Note: the PDK is modified. The flow below ran on ASAP7 with modified .lib files, in which the cells' delays, pin capacitances and power were randomly rescaled. The results are therefore not those of the original ASAP7. The other PDK files (.lef, .gds, wire RC) are unchanged.

===== src/rtl/tick_sequencer.sv =====
// Run-time programmable tick sequencer: tick rises 1 cycle after start; config changes land only on period boundaries.
// cfg_ready is low while the one-deep shadow holds an unapplied config. Optional sticky irq under TICK_SEQ_IRQ_EN.
module tick_sequencer #(
  parameter int CNT_W        = 16,
  parameter int BURST_W      = 8,
  parameter int PCNT_W       = 16,
  parameter int DEFAULT_HALF = 25
) (
  input  logic               clk,
  input  logic               reset,
  input  logic               cfg_valid,
  output logic               cfg_ready,
  input  logic [CNT_W-1:0]   cfg_half,
  input  logic [BURST_W-1:0] cfg_burst,
  input  logic               start,
  input  logic               stop,
  output logic               tick,
  output logic               busy,
  output logic               done,
  output logic [PCNT_W-1:0]  period_count
`ifdef TICK_SEQ_IRQ_EN
  ,
  output logic               irq,
  input  logic               irq_clr
`endif
);

  typedef enum logic [1:0] {IDLE, HIGH, LOW, DRAIN} state_t;

  state_t               state;
  logic [CNT_W-1:0]     cnt;
  logic [CNT_W-1:0]     act_half;
  logic [BURST_W-1:0]   act_burst;
  logic [BURST_W-1:0]   burst_rem;
  logic [CNT_W-1:0]     sh_half;
  logic [BURST_W-1:0]   sh_burst;
  logic                 shadow_full;
  logic                 stop_pending;

  logic                 hs;
  logic                 start_go;
  logic                 period_end;
  logic                 burst_end;
  logic                 run_end;
  logic                 apply;
  logic [CNT_W-1:0]     next_half;
  logic [BURST_W-1:0]   next_burst;

  assign cfg_ready = !shadow_full;
  assign busy      = (state != IDLE);

  // A drained run finishes its LOW phase in DRAIN, recognisable by tick already low.
  always_comb begin
    hs         = cfg_valid && !shadow_full;
    start_go   = (state == IDLE) && start && !stop;
    period_end = ((state == LOW) || ((state == DRAIN) && !tick)) && (cnt == '0);
    burst_end  = (act_burst != '0) && (burst_rem == BURST_W'(1));
    run_end    = period_end && ((state == DRAIN) || burst_end || stop || stop_pending);
    apply      = shadow_full && (start_go || (period_end && !run_end));
    next_half  = apply ? sh_half  : act_half;
    next_burst = apply ? sh_burst : act_burst;
  end

  always_ff @(posedge clk or negedge reset) begin
    if (!reset) begin
      state        <= IDLE;
      cnt          <= '0;
      act_half     <= CNT_W'(DEFAULT_HALF);
      act_burst    <= '0;
      burst_rem    <= '0;
      sh_half      <= '0;
      sh_burst     <= '0;
      shadow_full  <= 1'b0;
      stop_pending <= 1'b0;
      tick         <= 1'b0;
      done         <= 1'b0;
      period_count <= '0;
    end else begin
      done <= 1'b0;

      // Capture uses the pre-edge slot state, so a boundary handshake waits for the next boundary.
      if (hs) begin
        sh_half  <= (cfg_half == '0) ? CNT_W'(1) : cfg_half;
        sh_burst <= cfg_burst;
      end
      shadow_full <= hs | (shadow_full & ~apply);
      if (apply) begin
        act_half  <= sh_half;
        act_burst <= sh_burst;
      end

      case (state)
        IDLE: begin
          if (start_go) begin
            cnt          <= next_half - CNT_W'(1);
            burst_rem    <= next_burst;
            stop_pending <= 1'b0;
            tick         <= 1'b1;
            state        <= HIGH;
          end
        end

        HIGH: begin
          if (cnt == '0) begin
            cnt   <= act_half - CNT_W'(1);
            tick  <= 1'b0;
            state <= stop ? DRAIN : LOW;
          end else begin
            cnt <= cnt - CNT_W'(1);
            if (stop) state <= DRAIN;
          end
        end

        LOW, DRAIN: begin
          if (period_end) begin
            period_count <= period_count + PCNT_W'(1);
            if (act_burst != '0) burst_rem <= burst_rem - BURST_W'(1);
            stop_pending <= 1'b0;
            if (run_end) begin
              state <= IDLE;
              done  <= 1'b1;
            end else begin
              cnt   <= next_half - CNT_W'(1);
              tick  <= 1'b1;
              state <= HIGH;
            end
          end else if ((state == DRAIN) && (cnt == '0)) begin
            cnt  <= act_half - CNT_W'(1);
            tick <= 1'b0;
          end else begin
            cnt <= cnt - CNT_W'(1);
            if ((state == LOW) && stop) stop_pending <= 1'b1;
          end
        end

        default: state <= IDLE;
      endcase
    end
  end

`ifdef TICK_SEQ_IRQ_EN
  // Set takes priority so a clear racing the end of a run cannot lose the event.
  always_ff @(posedge clk or negedge reset) begin
    if (!reset)       irq <= 1'b0;
    else if (run_end) irq <= 1'b1;
    else if (irq_clr) irq <= 1'b0;
  end
`endif

endmodule


===== config.mk =====
export PLATFORM = asap7
export DESIGN_NAME = tick_sequencer
export DESIGN_NICKNAME = d
export VERILOG_FILES = /design/src/rtl/tick_sequencer.sv
export SDC_FILE = /design/constraint.sdc
export NUM_CORES = 1
export LEC_CHECK = 0
export ABC_AREA = 0
export BUFFER_PORTS_ARGS = -buffer_cell BUFx2_ASAP7_75t_R
export CORE_ASPECT_RATIO = 1.25
export CORE_MARGIN = 1.2
export CORE_UTILIZATION = 50
export CORNER = WC
export CTS_CLUSTER_DIAMETER = 10
export DETAILED_ROUTE_END_ITERATION = 8
export PLACE_DENSITY = 0.7
export SETUP_SLACK_MARGIN = 10.0
export SLEW_MARGIN = 25
export SYNTH_ARGS = -nofsm -noshare
export SYNTH_HDL_FRONTEND = slang
export SYNTH_SLANG_ARGS = --single-unit
export WC_NLDM_LIB_FILES = /design/modified/asap7sc7p5t_AO_RVT_SS_nldm_211120.lib /design/modified/asap7sc7p5t_INVBUF_RVT_SS_nldm_220122.lib /design/modified/asap7sc7p5t_OA_RVT_SS_nldm_211120.lib /design/modified/asap7sc7p5t_SIMPLE_RVT_SS_nldm_211120.lib /design/modified/asap7sc7p5t_SEQ_RVT_SS_nldm_220123.lib

===== constraint.sdc =====
# times in ps, capacitances in fF
create_clock -name clk -period 775 [get_ports clk]
set_input_delay 77.5 -clock clk [delete_from_list [all_inputs] [get_ports clk]]
set_output_delay 77.5 -clock clk [all_outputs]
set_load 2 [all_outputs]

===== asap7_excerpts/config.mk =====
# Excerpt of asap7/config.mk
# The design's config.mk overrides what is set with ?=.
export DONT_USE_CELLS          = *x1p*_ASAP7* *xp*_ASAP7*
export DONT_USE_CELLS          += SDF* ICG*
export IO_PLACER_H             ?= M4
export IO_PLACER_V             ?= M5
export PLACE_DENSITY ?= 0.60
export MIN_ROUTING_LAYER       ?= M2
export MIN_CLK_ROUTING_LAYER   ?= M4
export MAX_ROUTING_LAYER       ?= M7

===== asap7_excerpts/tech.lef =====
# Excerpt of asap7/lef/asap7_tech_1x_201209.lef
LAYER M2
  TYPE ROUTING ;
  DIRECTION HORIZONTAL ;
  WIDTH 0.018 ;
  PITCH 0.045 0.036 ;
END M2
LAYER M3
  TYPE ROUTING ;
  DIRECTION VERTICAL ;
  PITCH 0.036 ;
  WIDTH 0.018 ;
END M3
LAYER M4
  TYPE ROUTING ;
  DIRECTION HORIZONTAL ;
  PITCH 0.048 ;
  WIDTH 0.024 ;
END M4
LAYER M5
  TYPE ROUTING ;
  DIRECTION VERTICAL ;
  PITCH 0.048 ;
  WIDTH 0.024 ;
END M5
LAYER M6
  TYPE ROUTING ;
  DIRECTION HORIZONTAL ;
  PITCH 0.064 ;
  WIDTH 0.032 ;
END M6
LAYER M7
  TYPE ROUTING ;
  DIRECTION VERTICAL ;
  PITCH 0.064 ;
  WIDTH 0.032 ;
  TYPE ROUTING ;
  DIRECTION VERTICAL ;
END M7
# Excerpt of asap7/lef/asap7sc7p5t_28_R_1x_220121a.lef
SITE asap7sc7p5t
  CLASS CORE ;
  SIZE 0.054 BY 0.270 ;
END asap7sc7p5t

===== asap7_excerpts/setRC.tcl =====
# Excerpt of asap7/setRC.tcl
# kohm/um and fF/um, for estimates until the routed wires are extracted.
set_layer_rc -layer M2 -resistance 4.62311E-02 -capacitance 1.84542E-01
set_layer_rc -layer M3 -resistance 3.63251E-02 -capacitance 1.53955E-01
set_layer_rc -layer M4 -resistance 2.03083E-02 -capacitance 1.89434E-01
set_layer_rc -layer M5 -resistance 1.93005E-02 -capacitance 1.71593E-01
set_layer_rc -layer M6 -resistance 1.18619E-02 -capacitance 1.76146E-01
set_layer_rc -layer M7 -resistance 1.25311E-02 -capacitance 1.47030E-01
set_wire_rc -signal -resistance 3.23151E-02 -capacitance 1.73323E-01
set_wire_rc -clock -resistance 5.13971E-02 -capacitance 1.44549E-01

===== asap7_excerpts/modified/cells.lib =====
/* modified .lib: these are not the original PDK's values */
/* Excerpt of the modified library that the flow read. It holds, for a selection of cell families,
   the type with the most instances after synthesis (run 1). Some cells of the worst setup path
   after synthesis (run 1) are included. Delay tables are given for some arcs of that path, cut to
   the rows and columns near its slews and loads. Where several tables fit an arc's edges, the
   slowest sets its delay; tables that set no delay on this path are left out. Further tables are
   examples, with their first few index points only. Units and nominal conditions, the same in each
   file, are given once. Everything else is left out. */
/* /design/modified/asap7sc7p5t_AO_RVT_SS_nldm_211120.lib (modified) */
library (asap7sc7p5t_AO_RVT_SS_nldm_211120) {
  delay_model : table_lookup;
  capacitive_load_unit (1,ff);
  leakage_power_unit : "1pW";
  time_unit : "1ps";
  voltage_unit : "1V";
  nom_voltage : 0.63;
  lu_table_template (delay_template_7x7_x1) {
    variable_1 : input_net_transition;
    variable_2 : total_output_net_capacitance;
  }
  power_lut_template (power_template_7x7_x1) {
    variable_1 : input_transition_time;
    variable_2 : total_output_net_capacitance;
  }
  cell (AO21x1_ASAP7_75t_R) {
    area : 0.08748;
    leakage_power () {
      value : 1340.28;
    }
    pin (Y) {
      direction : output;
      function : "(A1 * A2) + (B)";
      internal_power () {
        related_pin : "B";
        when : "(!A1 * !A2)";
        rise_power (power_template_7x7_x1) {
          index_1 ("5, 10, 20");
          index_2 ("0.72, 1.44");
          values ( \
            "0.071008, 0.0733374", \
            "0.0689511, 0.0713706", \
            "0.0651693, 0.0673101" \
          );
        }
      }
    }
    pin (A1) {
      direction : input;
      capacitance : 0.478491;
      rise_capacitance : 0.478491;
      fall_capacitance : 0.471566;
    }
    pin (A2) {
      direction : input;
      capacitance : 0.491274;
      rise_capacitance : 0.491053;
      fall_capacitance : 0.491274;
    }
    pin (B) {
      direction : input;
      capacitance : 0.492101;
      rise_capacitance : 0.488567;
      fall_capacitance : 0.492101;
    }
  }
  cell (AO22x2_ASAP7_75t_R) {
    area : 0.1458;
    pin (Y) {
      direction : output;
      function : "(A1 * A2) + (B1 * B2)";
      timing () {
        related_pin : "A2";
        timing_sense : positive_unate;
        timing_type : combinational;
        when : "(A1 * !B1 * B2)";
        cell_rise (delay_template_7x7_x1) {
          index_1 ("20, 40, 80");
          index_2 ("1.44, 2.88");
          values ( \
            "51.7586, 60.1899", \
            "61.4061, 69.8315", \
            "76.7628, 85.3873" \
          );
        }
      }
    }
    pin (A1) {
      direction : input;
      capacitance : 0.437876;
      rise_capacitance : 0.437876;
      fall_capacitance : 0.436458;
    }
    pin (A2) {
      direction : input;
      capacitance : 0.480613;
      rise_capacitance : 0.477268;
      fall_capacitance : 0.480613;
    }
    pin (B1) {
      direction : input;
      capacitance : 0.469015;
      rise_capacitance : 0.469015;
      fall_capacitance : 0.463137;
    }
    pin (B2) {
      direction : input;
      capacitance : 0.505465;
      rise_capacitance : 0.505465;
      fall_capacitance : 0.505206;
    }
  }
}
/* /design/modified/asap7sc7p5t_INVBUF_RVT_SS_nldm_220122.lib (modified) */
library (asap7sc7p5t_INVBUF_RVT_SS_nldm_211120) {
  lu_table_template (delay_template_7x7_x1) {
    variable_1 : input_net_transition;
    variable_2 : total_output_net_capacitance;
  }
  cell (BUFx2_ASAP7_75t_R) {
    area : 0.0729;
    leakage_power () {
      value : 1433.28;
    }
    pin (Y) {
      direction : output;
      function : "A";
    }
    pin (A) {
      direction : input;
      capacitance : 0.4052;
      rise_capacitance : 0.4052;
      fall_capacitance : 0.4051;
    }
  }
  cell (BUFx6f_ASAP7_75t_R) {
    area : 0.1458;
    pin (Y) {
      direction : output;
      function : "A";
      timing () {
        related_pin : "A";
        timing_sense : positive_unate;
        timing_type : combinational;
        cell_rise (delay_template_7x7_x1) {
          index_1 ("20, 40, 80, 160");
          index_2 ("2.88, 5.76, 11.52");
          values ( \
            "39.3964, 45.0682, 55.1303", \
            "49.3457, 54.9815, 65.1885", \
            "63.3644, 69.2939, 79.6459", \
            "83.1282, 89.5406, 100.206" \
          );
        }
      }
    }
    pin (A) {
      direction : input;
      capacitance : 0.895392;
      rise_capacitance : 0.895392;
      fall_capacitance : 0.894416;
    }
  }
  cell (INVx1_ASAP7_75t_R) {
    area : 0.04374;
    leakage_power () {
      value : 516.225;
    }
    pin (Y) {
      direction : output;
      function : "!A";
      timing () {
        related_pin : "A";
        timing_sense : negative_unate;
        timing_type : combinational;
        cell_rise (delay_template_7x7_x1) {
          index_1 ("5, 10");
          index_2 ("0.72, 1.44");
          values ( \
            "9.53859, 14.0384", \
            "11.2373, 15.7681" \
          );
        }
      }
    }
    pin (A) {
      direction : input;
      capacitance : 0.434075;
      rise_capacitance : 0.434075;
      fall_capacitance : 0.433584;
    }
  }
}
/* /design/modified/asap7sc7p5t_OA_RVT_SS_nldm_211120.lib (modified) */
library (asap7sc7p5t_OA_RVT_SS_nldm_211120) {
  lu_table_template (delay_template_7x7_x1) {
    variable_1 : input_net_transition;
    variable_2 : total_output_net_capacitance;
  }
  cell (OA21x2_ASAP7_75t_R) {
    area : 0.10206;
    leakage_power () {
      value : 1996.54;
    }
    pin (Y) {
      direction : output;
      function : "(A1 * B) + (A2 * B)";
    }
    pin (A1) {
      direction : input;
      capacitance : 0.456574;
      rise_capacitance : 0.452415;
      fall_capacitance : 0.456574;
    }
    pin (A2) {
      direction : input;
      capacitance : 0.483202;
      rise_capacitance : 0.483202;
      fall_capacitance : 0.482509;
    }
    pin (B) {
      direction : input;
      capacitance : 0.473131;
      rise_capacitance : 0.473131;
      fall_capacitance : 0.467737;
    }
  }
  cell (OAI21x1_ASAP7_75t_R) {
    area : 0.11664;
    pin (Y) {
      direction : output;
      function : "(!A1 * !A2) + (!B)";
      timing () {
        related_pin : "A1";
        timing_sense : negative_unate;
        timing_type : combinational;
        cell_rise (delay_template_7x7_x1) {
          index_1 ("40, 80");
          index_2 ("0.72, 1.44, 2.88, 5.76");
          values ( \
            "27.8787, 34.081, 44.376, 65.0242", \
            "35.6788, 43.7092, 57.6144, 79.9658" \
          );
        }
      }
    }
    pin (A1) {
      direction : input;
      capacitance : 0.915134;
      rise_capacitance : 0.915134;
      fall_capacitance : 0.906447;
    }
    pin (A2) {
      direction : input;
      capacitance : 0.778187;
      rise_capacitance : 0.778187;
      fall_capacitance : 0.776524;
    }
    pin (B) {
      direction : input;
      capacitance : 1.03913;
      rise_capacitance : 1.03831;
      fall_capacitance : 1.03913;
    }
  }
}
/* /design/modified/asap7sc7p5t_SIMPLE_RVT_SS_nldm_211120.lib (modified) */
library (asap7sc7p5t_SIMPLE_RVT_SS_nldm_211120) {
  lu_table_template (delay_template_7x7_x1) {
    variable_1 : input_net_transition;
    variable_2 : total_output_net_capacitance;
  }
  power_lut_template (power_template_7x7_x1) {
    variable_1 : input_transition_time;
    variable_2 : total_output_net_capacitance;
  }
  cell (AND2x2_ASAP7_75t_R) {
    area : 0.08748;
    leakage_power () {
      value : 1400.25;
    }
    pin (Y) {
      direction : output;
      function : "(A * B)";
    }
    pin (A) {
      direction : input;
      capacitance : 0.438546;
      rise_capacitance : 0.438546;
      fall_capacitance : 0.428411;
    }
    pin (B) {
      direction : input;
      capacitance : 0.48058;
      rise_capacitance : 0.48009;
      fall_capacitance : 0.48058;
    }
  }
  cell (AND4x1_ASAP7_75t_R) {
    area : 0.10206;
    pin (Y) {
      direction : output;
      function : "(A * B * C * D)";
      timing () {
        related_pin : "B";
        timing_sense : positive_unate;
        timing_type : combinational;
        cell_rise (delay_template_7x7_x1) {
          index_1 ("20, 40");
          index_2 ("2.88, 5.76, 11.52");
          values ( \
            "59.0251, 77.6395, 113.074", \
            "63.4125, 82.0063, 117.344" \
          );
        }
      }
    }
    pin (A) {
      direction : input;
      capacitance : 0.542;
      rise_capacitance : 0.541355;
      fall_capacitance : 0.542;
    }
    pin (B) {
      direction : input;
      capacitance : 0.500722;
      rise_capacitance : 0.500722;
      fall_capacitance : 0.492089;
    }
    pin (C) {
      direction : input;
      capacitance : 0.497163;
      rise_capacitance : 0.497163;
      fall_capacitance : 0.487029;
    }
    pin (D) {
      direction : input;
      capacitance : 0.515951;
      rise_capacitance : 0.515951;
      fall_capacitance : 0.504506;
    }
  }
  cell (NAND2x1_ASAP7_75t_R) {
    area : 0.08748;
    leakage_power () {
      value : 652.736;
    }
    pin (Y) {
      direction : output;
      function : "(!A) + (!B)";
    }
    pin (A) {
      direction : input;
      capacitance : 0.702923;
      rise_capacitance : 0.702923;
      fall_capacitance : 0.678239;
    }
    pin (B) {
      direction : input;
      capacitance : 0.702577;
      rise_capacitance : 0.702508;
      fall_capacitance : 0.702577;
    }
  }
  cell (NAND3x1_ASAP7_75t_R) {
    area : 0.16038;
    pin (Y) {
      direction : output;
      function : "(!A) + (!B) + (!C)";
      timing () {
        related_pin : "B";
        timing_sense : negative_unate;
        timing_type : combinational;
        cell_fall (delay_template_7x7_x1) {
          index_1 ("10, 20, 40");
          index_2 ("2.88, 5.76, 11.52");
          values ( \
            "23.6349, 36.5624, 62.3238", \
            "26.5774, 39.4749, 65.2478", \
            "31.879, 45.0225, 70.7908" \
          );
        }
      }
    }
    pin (A) {
      direction : input;
      capacitance : 0.916028;
      rise_capacitance : 0.915192;
      fall_capacitance : 0.916028;
    }
    pin (B) {
      direction : input;
      capacitance : 0.890044;
      rise_capacitance : 0.890044;
      fall_capacitance : 0.856718;
    }
    pin (C) {
      direction : input;
      capacitance : 0.850653;
      rise_capacitance : 0.850653;
      fall_capacitance : 0.810798;
    }
  }
  cell (NOR2x1_ASAP7_75t_R) {
    area : 0.08748;
    leakage_power () {
      value : 1460.73;
    }
    pin (Y) {
      direction : output;
      function : "(!A * !B)";
      timing () {
        related_pin : "A";
        timing_sense : negative_unate;
        timing_type : combinational;
        cell_rise (delay_template_7x7_x1) {
          index_1 ("5, 10, 20");
          index_2 ("0.72, 1.44, 2.88");
          values ( \
            "12.2713, 16.3634, 24.4583", \
            "13.7076, 17.83, 25.9582", \
            "16.1939, 20.3472, 28.5248" \
          );
        }
      }
    }
    pin (A) {
      direction : input;
      capacitance : 1.05303;
      rise_capacitance : 1.02266;
      fall_capacitance : 1.05303;
    }
    pin (B) {
      direction : input;
      capacitance : 1.07033;
      rise_capacitance : 1.07033;
      fall_capacitance : 1.0684;
    }
  }
  cell (OR4x1_ASAP7_75t_R) {
    area : 0.10206;
    leakage_power () {
      value : 991.632;
    }
    pin (Y) {
      direction : output;
      function : "(A) + (B) + (C) + (D)";
      timing () {
        related_pin : "A";
        timing_sense : positive_unate;
        timing_type : combinational;
        cell_rise (delay_template_7x7_x1) {
          index_1 ("5, 10");
          index_2 ("0.72, 1.44");
          values ( \
            "16.6266, 20.8354", \
            "18.2428, 22.4525" \
          );
        }
      }
    }
    pin (A) {
      direction : input;
      capacitance : 0.620467;
      rise_capacitance : 0.620467;
      fall_capacitance : 0.61731;
    }
    pin (B) {
      direction : input;
      capacitance : 0.571066;
      rise_capacitance : 0.563899;
      fall_capacitance : 0.571066;
    }
    pin (C) {
      direction : input;
      capacitance : 0.566555;
      rise_capacitance : 0.557701;
      fall_capacitance : 0.566555;
    }
    pin (D) {
      direction : input;
      capacitance : 0.58794;
      rise_capacitance : 0.577126;
      fall_capacitance : 0.58794;
    }
  }
  cell (TIEHIx1_ASAP7_75t_R) {
    area : 0.04374;
    leakage_power () {
      value : 0.925386;
    }
    pin (H) {
      direction : output;
      function : "1";
    }
  }
  cell (XNOR2x2_ASAP7_75t_R) {
    area : 0.16038;
    leakage_power () {
      value : 1672.78;
    }
    pin (Y) {
      direction : output;
      function : "(A * B) + (!A * !B)";
      timing () {
        related_pin : "B";
        timing_sense : negative_unate;
        timing_type : combinational;
        when : "!A";
        cell_fall (delay_template_7x7_x1) {
          index_1 ("10, 20, 40");
          index_2 ("1.44, 2.88");
          values ( \
            "68.8113, 76.1036", \
            "72.737, 80.0144", \
            "79.775, 87.0644" \
          );
        }
      }
      internal_power () {
        related_pin : "B";
        when : "!A";
        rise_power (power_template_7x7_x1) {
          index_1 ("5, 10, 20");
          index_2 ("1.44, 2.88");
          values ( \
            "0.235316, 0.238673", \
            "0.233163, 0.236449", \
            "0.231039, 0.234345" \
          );
        }
      }
    }
    pin (A) {
      direction : input;
      capacitance : 0.694687;
      rise_capacitance : 0.69406;
      fall_capacitance : 0.694687;
    }
    pin (B) {
      direction : input;
      capacitance : 0.661269;
      rise_capacitance : 0.661269;
      fall_capacitance : 0.595709;
    }
  }
}
/* /design/modified/asap7sc7p5t_SEQ_RVT_SS_nldm_220123.lib (modified) */
library (asap7sc7p5t_SEQ_RVT_SS_nldm_220123) {
  lu_table_template (delay_template_7x7) {
    variable_1 : input_net_transition;
    variable_2 : total_output_net_capacitance;
  }
  power_lut_template (passive_power_template_7x1) {
    variable_1 : input_transition_time;
  }
  cell (DFFASRHQNx1_ASAP7_75t_R) {
    area : 0.37908;
    leakage_power () {
      value : 4404.83;
    }
    pin (QN) {
      direction : output;
      function : "IQN";
      timing () {
        related_pin : "CLK";
        timing_sense : non_unate;
        timing_type : rising_edge;
        cell_rise (delay_template_7x7) {
          index_1 ("5, 10");
          index_2 ("0.72, 1.44");
          values ( \
            "90.4933, 100.25", \
            "92.7037, 102.478" \
          );
        }
      }
    }
    pin (CLK) {
      direction : input;
      capacitance : 0.507759;
      rise_capacitance : 0.507759;
      fall_capacitance : 0.507073;
      internal_power () {
        when : "(!D * !RESETN * !SETN * !QN)";
        rise_power (passive_power_template_7x1) {
          index_1 ("5, 10");
          values ( \
            "0.159201, 0.158022" \
          );
        }
      }
    }
    pin (D) {
      direction : input;
      capacitance : 0.617539;
      rise_capacitance : 0.617539;
      fall_capacitance : 0.610381;
    }
    pin (RESETN) {
      direction : input;
      capacitance : 0.823709;
      rise_capacitance : 0.823709;
      fall_capacitance : 0.820247;
    }
    pin (SETN) {
      direction : input;
      capacitance : 1.2009;
      rise_capacitance : 1.2009;
      fall_capacitance : 1.2003;
    }
    ff (IQN,IQNN) {
      clear : "!SETN";
      clocked_on : "CLK";
      next_state : "!D";
      preset : "!RESETN";
    }
  }
}

# results with the modified .lib
# Cells and area after synthesis (run 1), for the excerpt's cell types
# synth_cells_by_type
cell	n	total_area_um2
DFFASRHQNx1	94	35.634
AO21x1	55	4.811
INVx1	54	2.362
AND2x2	46	4.024
XNOR2x2	38	6.094
NOR2x1	30	2.624
NAND2x1	22	1.925
OA21x2	21	2.143
AND4x1	15	1.531
BUFx2	14	1.021
BUFx6f	9	1.312
OR4x1	8	0.816
NAND3x1	6	0.962
OAI21x1	5	0.583
AO22x2	2	0.292
TIEHIx1	1	0.044
types not in the excerpt (30)	161	19.625
all cells	581	85.803

# Worst setup path after synthesis (run 1), arc by arc
# Ideal clock, no wire load.
# synth_launch
path_type	reg2reg
launch_clock_arrival_ps	0.0
# synth_path_arcs
cell	arc	edge_in_out	in_slew_ps	load_cap_fF	cell_delay_ps
DFFASRHQNx1	CLK -> QN	rise -> rise	0.0	0.90	90.7
BUFx6f	A -> Y	rise -> rise	39.3	3.70	50.6
AND4x1	A -> Y	rise -> rise	24.1	0.51	39.8
AND4x2	D -> Y	rise -> rise	20.6	1.81	54.4
BUFx6f	A -> Y	rise -> rise	28.6	6.57	50.8
NAND3x1	B -> Y	rise -> fall	33.3	3.56	33.2
OAI21x1	A1 -> Y	fall -> rise	43.4	2.70	44.1
BUFx6f	A -> Y	rise -> rise	61.1	5.78	62.6
AO22x2	A2 -> Y	rise -> rise	32.5	2.34	63.0
AND4x1	B -> Y	rise -> rise	37.2	3.08	64.1
AND4x1	D -> Y	rise -> rise	52.7	0.66	48.4
XNOR2x2	B -> Y	rise -> fall	22.4	0.88	70.7
OAI22x1	A1 -> Y	fall -> rise	21.1	0.62	20.9
# synth_capture
arrival_time_ps	693.4
required_ps	724.6
slack_ps	31.2

# results with the modified .lib
==> flow_summary.json, run 1 <==
{
  "drv_cap": 0,
  "via_count": 6355,
  "instances_no_fill": 897,
  "final_util_pct": 61.64,
  "cts_buffer_depth": 2,
  "grt_max_degree": 47,
  "synth_area_um2": 85.80,
  "vias_per_cell": 7.085,
  "synth-main-ff-cell": "DFFASRHQNx1",
  "ys_ff_latch": 94,
  "synth_area_leaders": "DFFASRHQNx1 42%, XNOR2x2 7.1%, AO21x1 5.6%",
  "wire_per_inst_um": 2.041,
  "cts_sinks": 94,
  "path_clk_slew_ps": 66,
  "drc": 0,
  "clockRootBuffer": "BUFx4",
  "fin_nets": 817,
  "final_layout_size_suffix_gt1_share_pct": 39.32,
  "yosysWarnings": 1,
  "initial_core_util_pct": 51.41,
  "p_sw_share_pct": 37.02,
  "crit_top_cell": "AND4x1",
  "die_h_um": 17.05,
  "wl_um": 1831,
  "min_path_type": "input pin to flip-flop",
  "multi_input_area_um2": 44.78,
  "worst-slew-pin-transition_ps": 206.1,
  "worst_setup_path_end_kind": "flip-flop",
  "status": "complete, no violations",
  "regArea_um2": 35.63,
  "grt_overflow": 0,
  "max_slew_margin_pct": 35.59,
  "drt_iter0_markers": 119,
  "rows": 53,
  "total_power_mw": 0.1860,
  "synth.distinct_cells": 46,
  "ioPinCount": 49,
  "die-area_um2": 240.6,
  "drv_slew": 0,
  "cts_buffers": 9,
  "grt_setup_unrepaired": "false",
  "clockPowerShare_pct": 33.2,
  "avgSynthCellArea_um2": 0.1477,
  "synth_top_area_share_pct": 41.53,
  "fmax_mhz": 1335,
  "place_inst": 833,
  "finalSetupTns_ps": 0,
  "required_ps": 891,
  "coreArea_um2": 166.9,
  "dr_wl_m3_um": 998,
  "period_minus_slack_ps": 749.0,
  "grt_pass1_wl_um": 2909,
  "h-tree-depth": 3,
  "drt-m2-wl_um": 647,
  "syn_inst": 581,
  "crit_chain": "AND4x1 -> AND5x1 -> AO21x2 -> BUFx3 -> OAI21x1 -> AO22x1 -> AND4x1 -> AND4x1 -> XNOR2x2 -> OAI22x1",
  "internal_power_mw": 0.1161,
  "hpwl_um": 1391,
  "start_kind": "flip-flop",
  "powerDensity_mw_per_mm2": 1808,
  "grt_pass1_vias": 5762,
  "irDropWorstVdd_v": 0.0007472,
  "synth_top_cell_by_area": "DFFASRHQNx1",
  "p_sw_mw": 0.06886,
  "clock_latency_ps": 152,
  "setup_viol": 0,
  "grtUsageTotal_pct": 9.442,
  "combPwrFrac_pct": 23.6,
  "area_growth_pct": 19.92,
  "post-route-period-util_pct": 96.65,
  "slowest_delay_ps": 134,
  "gp_congestion": 0.5617,
  "leakagePower_nw": 992.2,
  "dr.pass1.iters": 4,
  "antenna_left": 0,
  "io_buffers": 48,
  "diodes": 0,
  "ys_seq_area_share_pct": 41.53,
  "cp_max_fo": 10,
  "skew_ps": 11.69,
  "cts_tree": "built",
  "path_class": "flip-flop to flip-flop",
  "nFillCells": 844,
  "async_flop_share_pct": 100.0,
  "p_seq_share_pct": 43.2,
  "cp_slowest_cell": "DFFASRHQNx1",
  "m4_length_um": 151,
  "die_x_um": 14.12,
  "hold_viol": 0,
  "critPathArrivalTime_ps": 865
}
[Yosys cell counts, drive strengths merged, types with 2 or more instances]
| library cell | instances |
|---|---|
| OA222 | 4 |
| AND3 | 25 |
| AOI22 | 5 |
| OA211 | 17 |
| NAND3 | 6 |
| AO21 | 59 |
| BUF | 32 |
| OAI22 | 2 |
| XOR2 | 5 |
| OR2 | 8 |
| OR4 | 8 |
| OR3 | 8 |
| DFFASRHQN | 94 |
| OR5 | 7 |
| AOI221 | 2 |
| INV | 55 |
| AND2 | 46 |
| AND5 | 5 |
| AO22 | 4 |
| XNOR2 | 39 |
| AOI21 | 26 |
| AOI211 | 5 |
| AO32 | 6 |
| OA21 | 21 |
| AO221 | 10 |
| NOR2 | 30 |
| OA22 | 2 |
| AND4 | 20 |
| NAND2 | 22 |
| OAI21 | 5 |
[path summary, 6_finish.rpt]
check                             start           to  slack, ps  cells past startpoint
max in group asynchronous         reset         done        563                      5
min                        cfg_burst[7]  sh_burst[7]         11                      3
max                        burst_rem[4]      cnt[15]         26                     10
max reg2reg                burst_rem[4]      cnt[15]         26                     10
min in group asynchronous         reset  sh_burst[5]         23                      4
min reg2reg                     cnt[15]      cnt[15]        102                      1
[layout make-up]
cell class	instances	share of cell area (%)
repair buffers	134	10.71
clock buffers	11	1.290
flip-flops and latches	94	34.63
tie cells	94	3.996
clock inverters	3	0.4960
well taps	106	3.004
inverters	55	2.352
multi-input cells	400	43.52
[stage by stage]
| step | hold WS (ps) | cell area, um^2 | setup WS [ps] |
|---|---|---|---|
| 6_report | 10.66 | 102.9 | 25.97 |
| 5_1_grt | 0.2666 | 102.9 | 11.39 |
| 4_1_cts | 2.748 | 101.1 | 23.99 |
| 3_5_place_dp | 104.6 | 96.81 | 32.90 |
| 3_3_place_gp | 103.6 | 96.34 | 48.21 |
| 2_1_floorplan | 26.09 | 89.87 | 31.19 |
[power groups by stage]
stage	logic (mW)	registers, mW	clock network (mW)
global placement	0.0405	0.0824	0
CTS	0.0429	0.0804	0.0628
finish	0.0440	0.0803	0.0617
floorplan	0.0302	0.0827	0
global route	0.0465	0.0810	0.0662
detailed placement	0.0409	0.0826	0
[layout by cell type, fill, tap and decap left out, types with 3 or more instances in the layout]
cell type / Yosys / final
BUFx4: 0 / 9
DFFASRHQNx1: 94 / 94
AOI211x1: 5 / 5
OR2x2: 8 / 8
BUFx3: 5 / 42
INVx1: 54 / 54
BUFx2: 14 / 86
OA211x2: 17 / 17
TIEHIx1: 1 / 94
AO221x1: 10 / 10
AO32x1: 5 / 5
AO21x2: 4 / 5
NAND3x1: 6 / 4
NOR2x1: 30 / 30
OA222x2: 4 / 4
AND2x2: 46 / 46
AO21x1: 55 / 54
OR4x1: 8 / 8
OA21x2: 21 / 21
OR5x1: 7 / 7
AND5x1: 4 / 4
AOI22x1: 5 / 5
AND3x1: 23 / 23
AND4x2: 5 / 5
XOR2x2: 5 / 5
AND4x1: 15 / 15
AOI21x1: 26 / 26
OR3x1: 8 / 8
BUFx6f: 9 / 3
NAND2x1: 22 / 21
XNOR2x2: 38 / 38
OAI21x1: 5 / 6
[sequential cells by signal, summed over array words and instances (netlist names), 2 cells and up]
name          count
state             2
act_burst         8
sh_half          16
period_count     16
sh_burst          8
burst_rem         8
cnt              16
act_half         16
[per-layer routing]
layer	vias up	part of all wire, %	track usage, %
M1	2362	-	-
M2	3590	35	20.16
M3	364	55	21.33
M4	39	8.2	2.099
M5	0	1.9	1.975
M6	0	0	0
M7	-	0	0
[logic make-up after synthesis]
| kind of cell | count (synthesis) | synth area share [%] |
|---|---|---|
| AND/OR/NAND/NOR | 185 | 20.82 |
| AO/OA/AOI/OAI | 170 | 22.60 |
| flip-flops | 94 | 41.53 |
| buffers and inverters | 87 | 6.763 |
| XOR/XNOR | 44 | 8.241 |
| other | 1 | 0.05098 |
[worst max-delay path, delay by kind of cell, from the launching register on]
kind,cells,cell delay [ps]
flip-flops,1,134
buffers and inverters,1,61
AO/OA/AOI/OAI,4,230
XOR/XNOR,1,72
AND/OR/NAND/NOR,4,215
[what timing repair did]
action,CTS,global route
setup buffers,0,7
endpoints found under the hold margin,79,8
endpoints found under the setup margin,0,5
hold buffers,32,8
No activity file was read; power rests on OpenSTA's default activity.
==> inputs of run 2 (changes only) <==
--- a/config.mk
+++ b/config.mk
@@ -14,7 +14,7 @@
 export CTS_CLUSTER_DIAMETER = 10
 export DETAILED_ROUTE_END_ITERATION = 8
 export PLACE_DENSITY = 0.7
-export SETUP_SLACK_MARGIN = 10.0
+export SETUP_SLACK_MARGIN = 40.0
 export SLEW_MARGIN = 25
 export SYNTH_ARGS = -nofsm -noshare
 export SYNTH_HDL_FRONTEND = slang
# results with the modified .lib
==> flow_summary.json, run 2 (synthesis gave the netlist of run 1 again) <==
{
  "hpwl_um": 1383,
  "instances_no_fill": 916,
  "grtUsageTotal_pct": 9.586,
  "cts_tree": "built",
  "via_count": 6472,
  "grt_overflow": 0,
  "internal_power_mw": 0.1147,
  "p_sw_share_pct": 38.71,
  "die-area_um2": 240.6,
  "coreArea_um2": 166.9,
  "drv_cap": 0,
  "drt-m2-wl_um": 651,
  "reg2reg_slack_ps": 40,
  "cp_max_fo": 8,
  "combPwrFrac_pct": 23.9,
  "cp-startpoint": "burst_rem[3]",
  "initial_core_util_pct": 51.41,
  "fin_nets": 834,
  "vias_per_cell": 7.066,
  "h-tree-depth": 3,
  "r2r-end": "cnt[7]",
  "cp_slowest_cell": "DFFASRHQNx1",
  "antenna_left": 0,
  "cp.depth": 10,
  "cp-endpoint": "cnt[7]",
  "wl_um": 1868,
  "clock_latency_ps": 155,
  "top_layer": "M5",
  "finalSetupTns_ps": 0,
  "gp_congestion": 0.5741,
  "dr_wl_m3_um": 1006,
  "worst_setup_path_end_kind": "flip-flop",
  "path_class": "flip-flop to flip-flop",
  "diodes": 0,
  "reg2reg_from": "burst_rem[3]",
  "hold_viol": 0,
  "setup_viol": 0,
  "fmax_mhz": 1360,
  "critPathArrivalTime_ps": 859,
  "grt_setup_unrepaired": "true",
  "rows": 53,
  "die_x_um": 14.12,
  "p_seq_share_pct": 42.5,
  "max_slew_margin_pct": 34.78,
  "clockPowerShare_pct": 33.6,
  "period_minus_slack_ps": 735.1,
  "place_inst": 834,
  "start_kind": "flip-flop",
  "worstHoldStart": "cfg_half[1]",
  "wire_per_inst_um": 2.039,
  "cts_sinks": 94,
  "grt_max_degree": 45,
  "irDropWorstVdd_v": 0.0008297,
  "m4_length_um": 166,
  "p_sw_mw": 0.07307,
  "drc": 0,
  "path_clk_slew_ps": 73,
  "cts_buffer_depth": 2,
  "skew_ps": 12.02,
  "clockRootBuffer": "BUFx4",
  "powerDensity_mw_per_mm2": 1800,
  "slowest_delay_ps": 128,
  "cpLargestDelayFamily": "compound AO/OA/AOI/OAI gates",
  "final_layout_size_suffix_gt1_share_pct": 40.74,
  "grt_pass1_wl_um": 2951,
  "min_path_type": "input pin to flip-flop",
  "rr_worst_depth": 10,
  "io_buffers": 48,
  "status": "complete, no violations",
  "leakagePower_nw": 1017,
  "ioPinCount": 49,
  "dr.pass1.iters": 4,
  "drv_slew": 0,
  "drt_iter0_markers": 133,
  "grt_pass1_vias": 5852,
  "area_growth_pct": 22.21,
  "total_power_mw": 0.1888,
  "worst-slew-pin-transition_ps": 208.7,
  "layout_common_cells": "94 x DFFASRHQNx1, 94 x TIEHIx1, 94 x BUFx2",
  "crit_chain": "AND4x1 -> AND5x1 -> AO21x2 -> BUFx6f -> OA211x2 -> OA222x2 -> AND4x2 -> XNOR2x1 -> AO222x2 -> OA21x2",
  "required_ps": 899,
  "critPathBufInv": 1,
  "post-route-period-util_pct": 94.85,
  "cts_buffers": 9,
  "die_h_um": 17.05
}
[run 2: cell count changes in the layout (fill, tap and decap cells not counted), sizes merged]
| cell | delta |
|---|---|
| CKINVDC | +3 |
| INV | +1 |
| BUF | +14 |
| AND4 | +1 |
[run 2: layer usage]
layer / track usage [%] / vias to the layer above
M4: 2.233 / 40
M6: 0 / 0
M7: 0 / -
M2: 20.68 / 3636
M3: 21.48 / 393
M5: 1.923 / 0
M1: - / 2403
[run 2: through the flow]
step	setup WS (ps)	utilization (%)	hold slack (ps)	cell area, um^2
final	39.92	62.82	7.991	104.9
after global routing	22.11	62.82	0.1420	104.9
after CTS	42.65	61.83	0.7723	103.2
after detailed placement	25.29	58.01	102.6	96.83
after global placement	37.42	57.71	102.7	96.33
after floorplan	37.67	-	26.09	89.94
[run 2: how the worst min path moves through the flow]
stage | end | slack, ps | cells past startpoint
floorplan | act_half[0] | 26 | 0
global placement | cnt[15] | 103 | 1
detailed placement | cnt[15] | 103 | 1
CTS | sh_half[7] | 0.8 | 3
global route | sh_half[3] | 0.1 | 3
finish | sh_half[1] | 8 | 3
[run 2: cell type report]
type	count	area (um^2)
sequential	94	35.63
timing repair buffer	150	12.33
inverter	55	2.420
tie	94	4.112
multi-input combinational	401	44.78
clock inverter	7	1.575
fill	833	62.05
tap	106	3.091
clock buffer	9	0.9185
[run 2: power by group through the flow]
stage / Clock (mW) / Combinational [mW] / Sequential, mW
after floorplan: 0 / 0.0303 / 0.0828
after global placement: 0 / 0.0403 / 0.0823
after detailed placement: 0 / 0.0407 / 0.0825
after CTS: 0.0645 / 0.0439 / 0.0802
after global routing: 0.0680 / 0.0475 / 0.0808
final: 0.0635 / 0.0451 / 0.0802
[run 2: repair_timing]
item                                    4_1_cts  5_1_grt
hold buffers                                 38       10
setup buffers                                 6        8
cloned                                        2        0
pin swaps                                     3       12
endpoints found under the setup margin       10       13
endpoints found under the hold margin        72       10
[run 2: tightest hold or removal path, delay by kind of cell]
kind	cells	cell delay [ps]
buffers and inverters	2	80
AO/OA/AOI/OAI	1	46
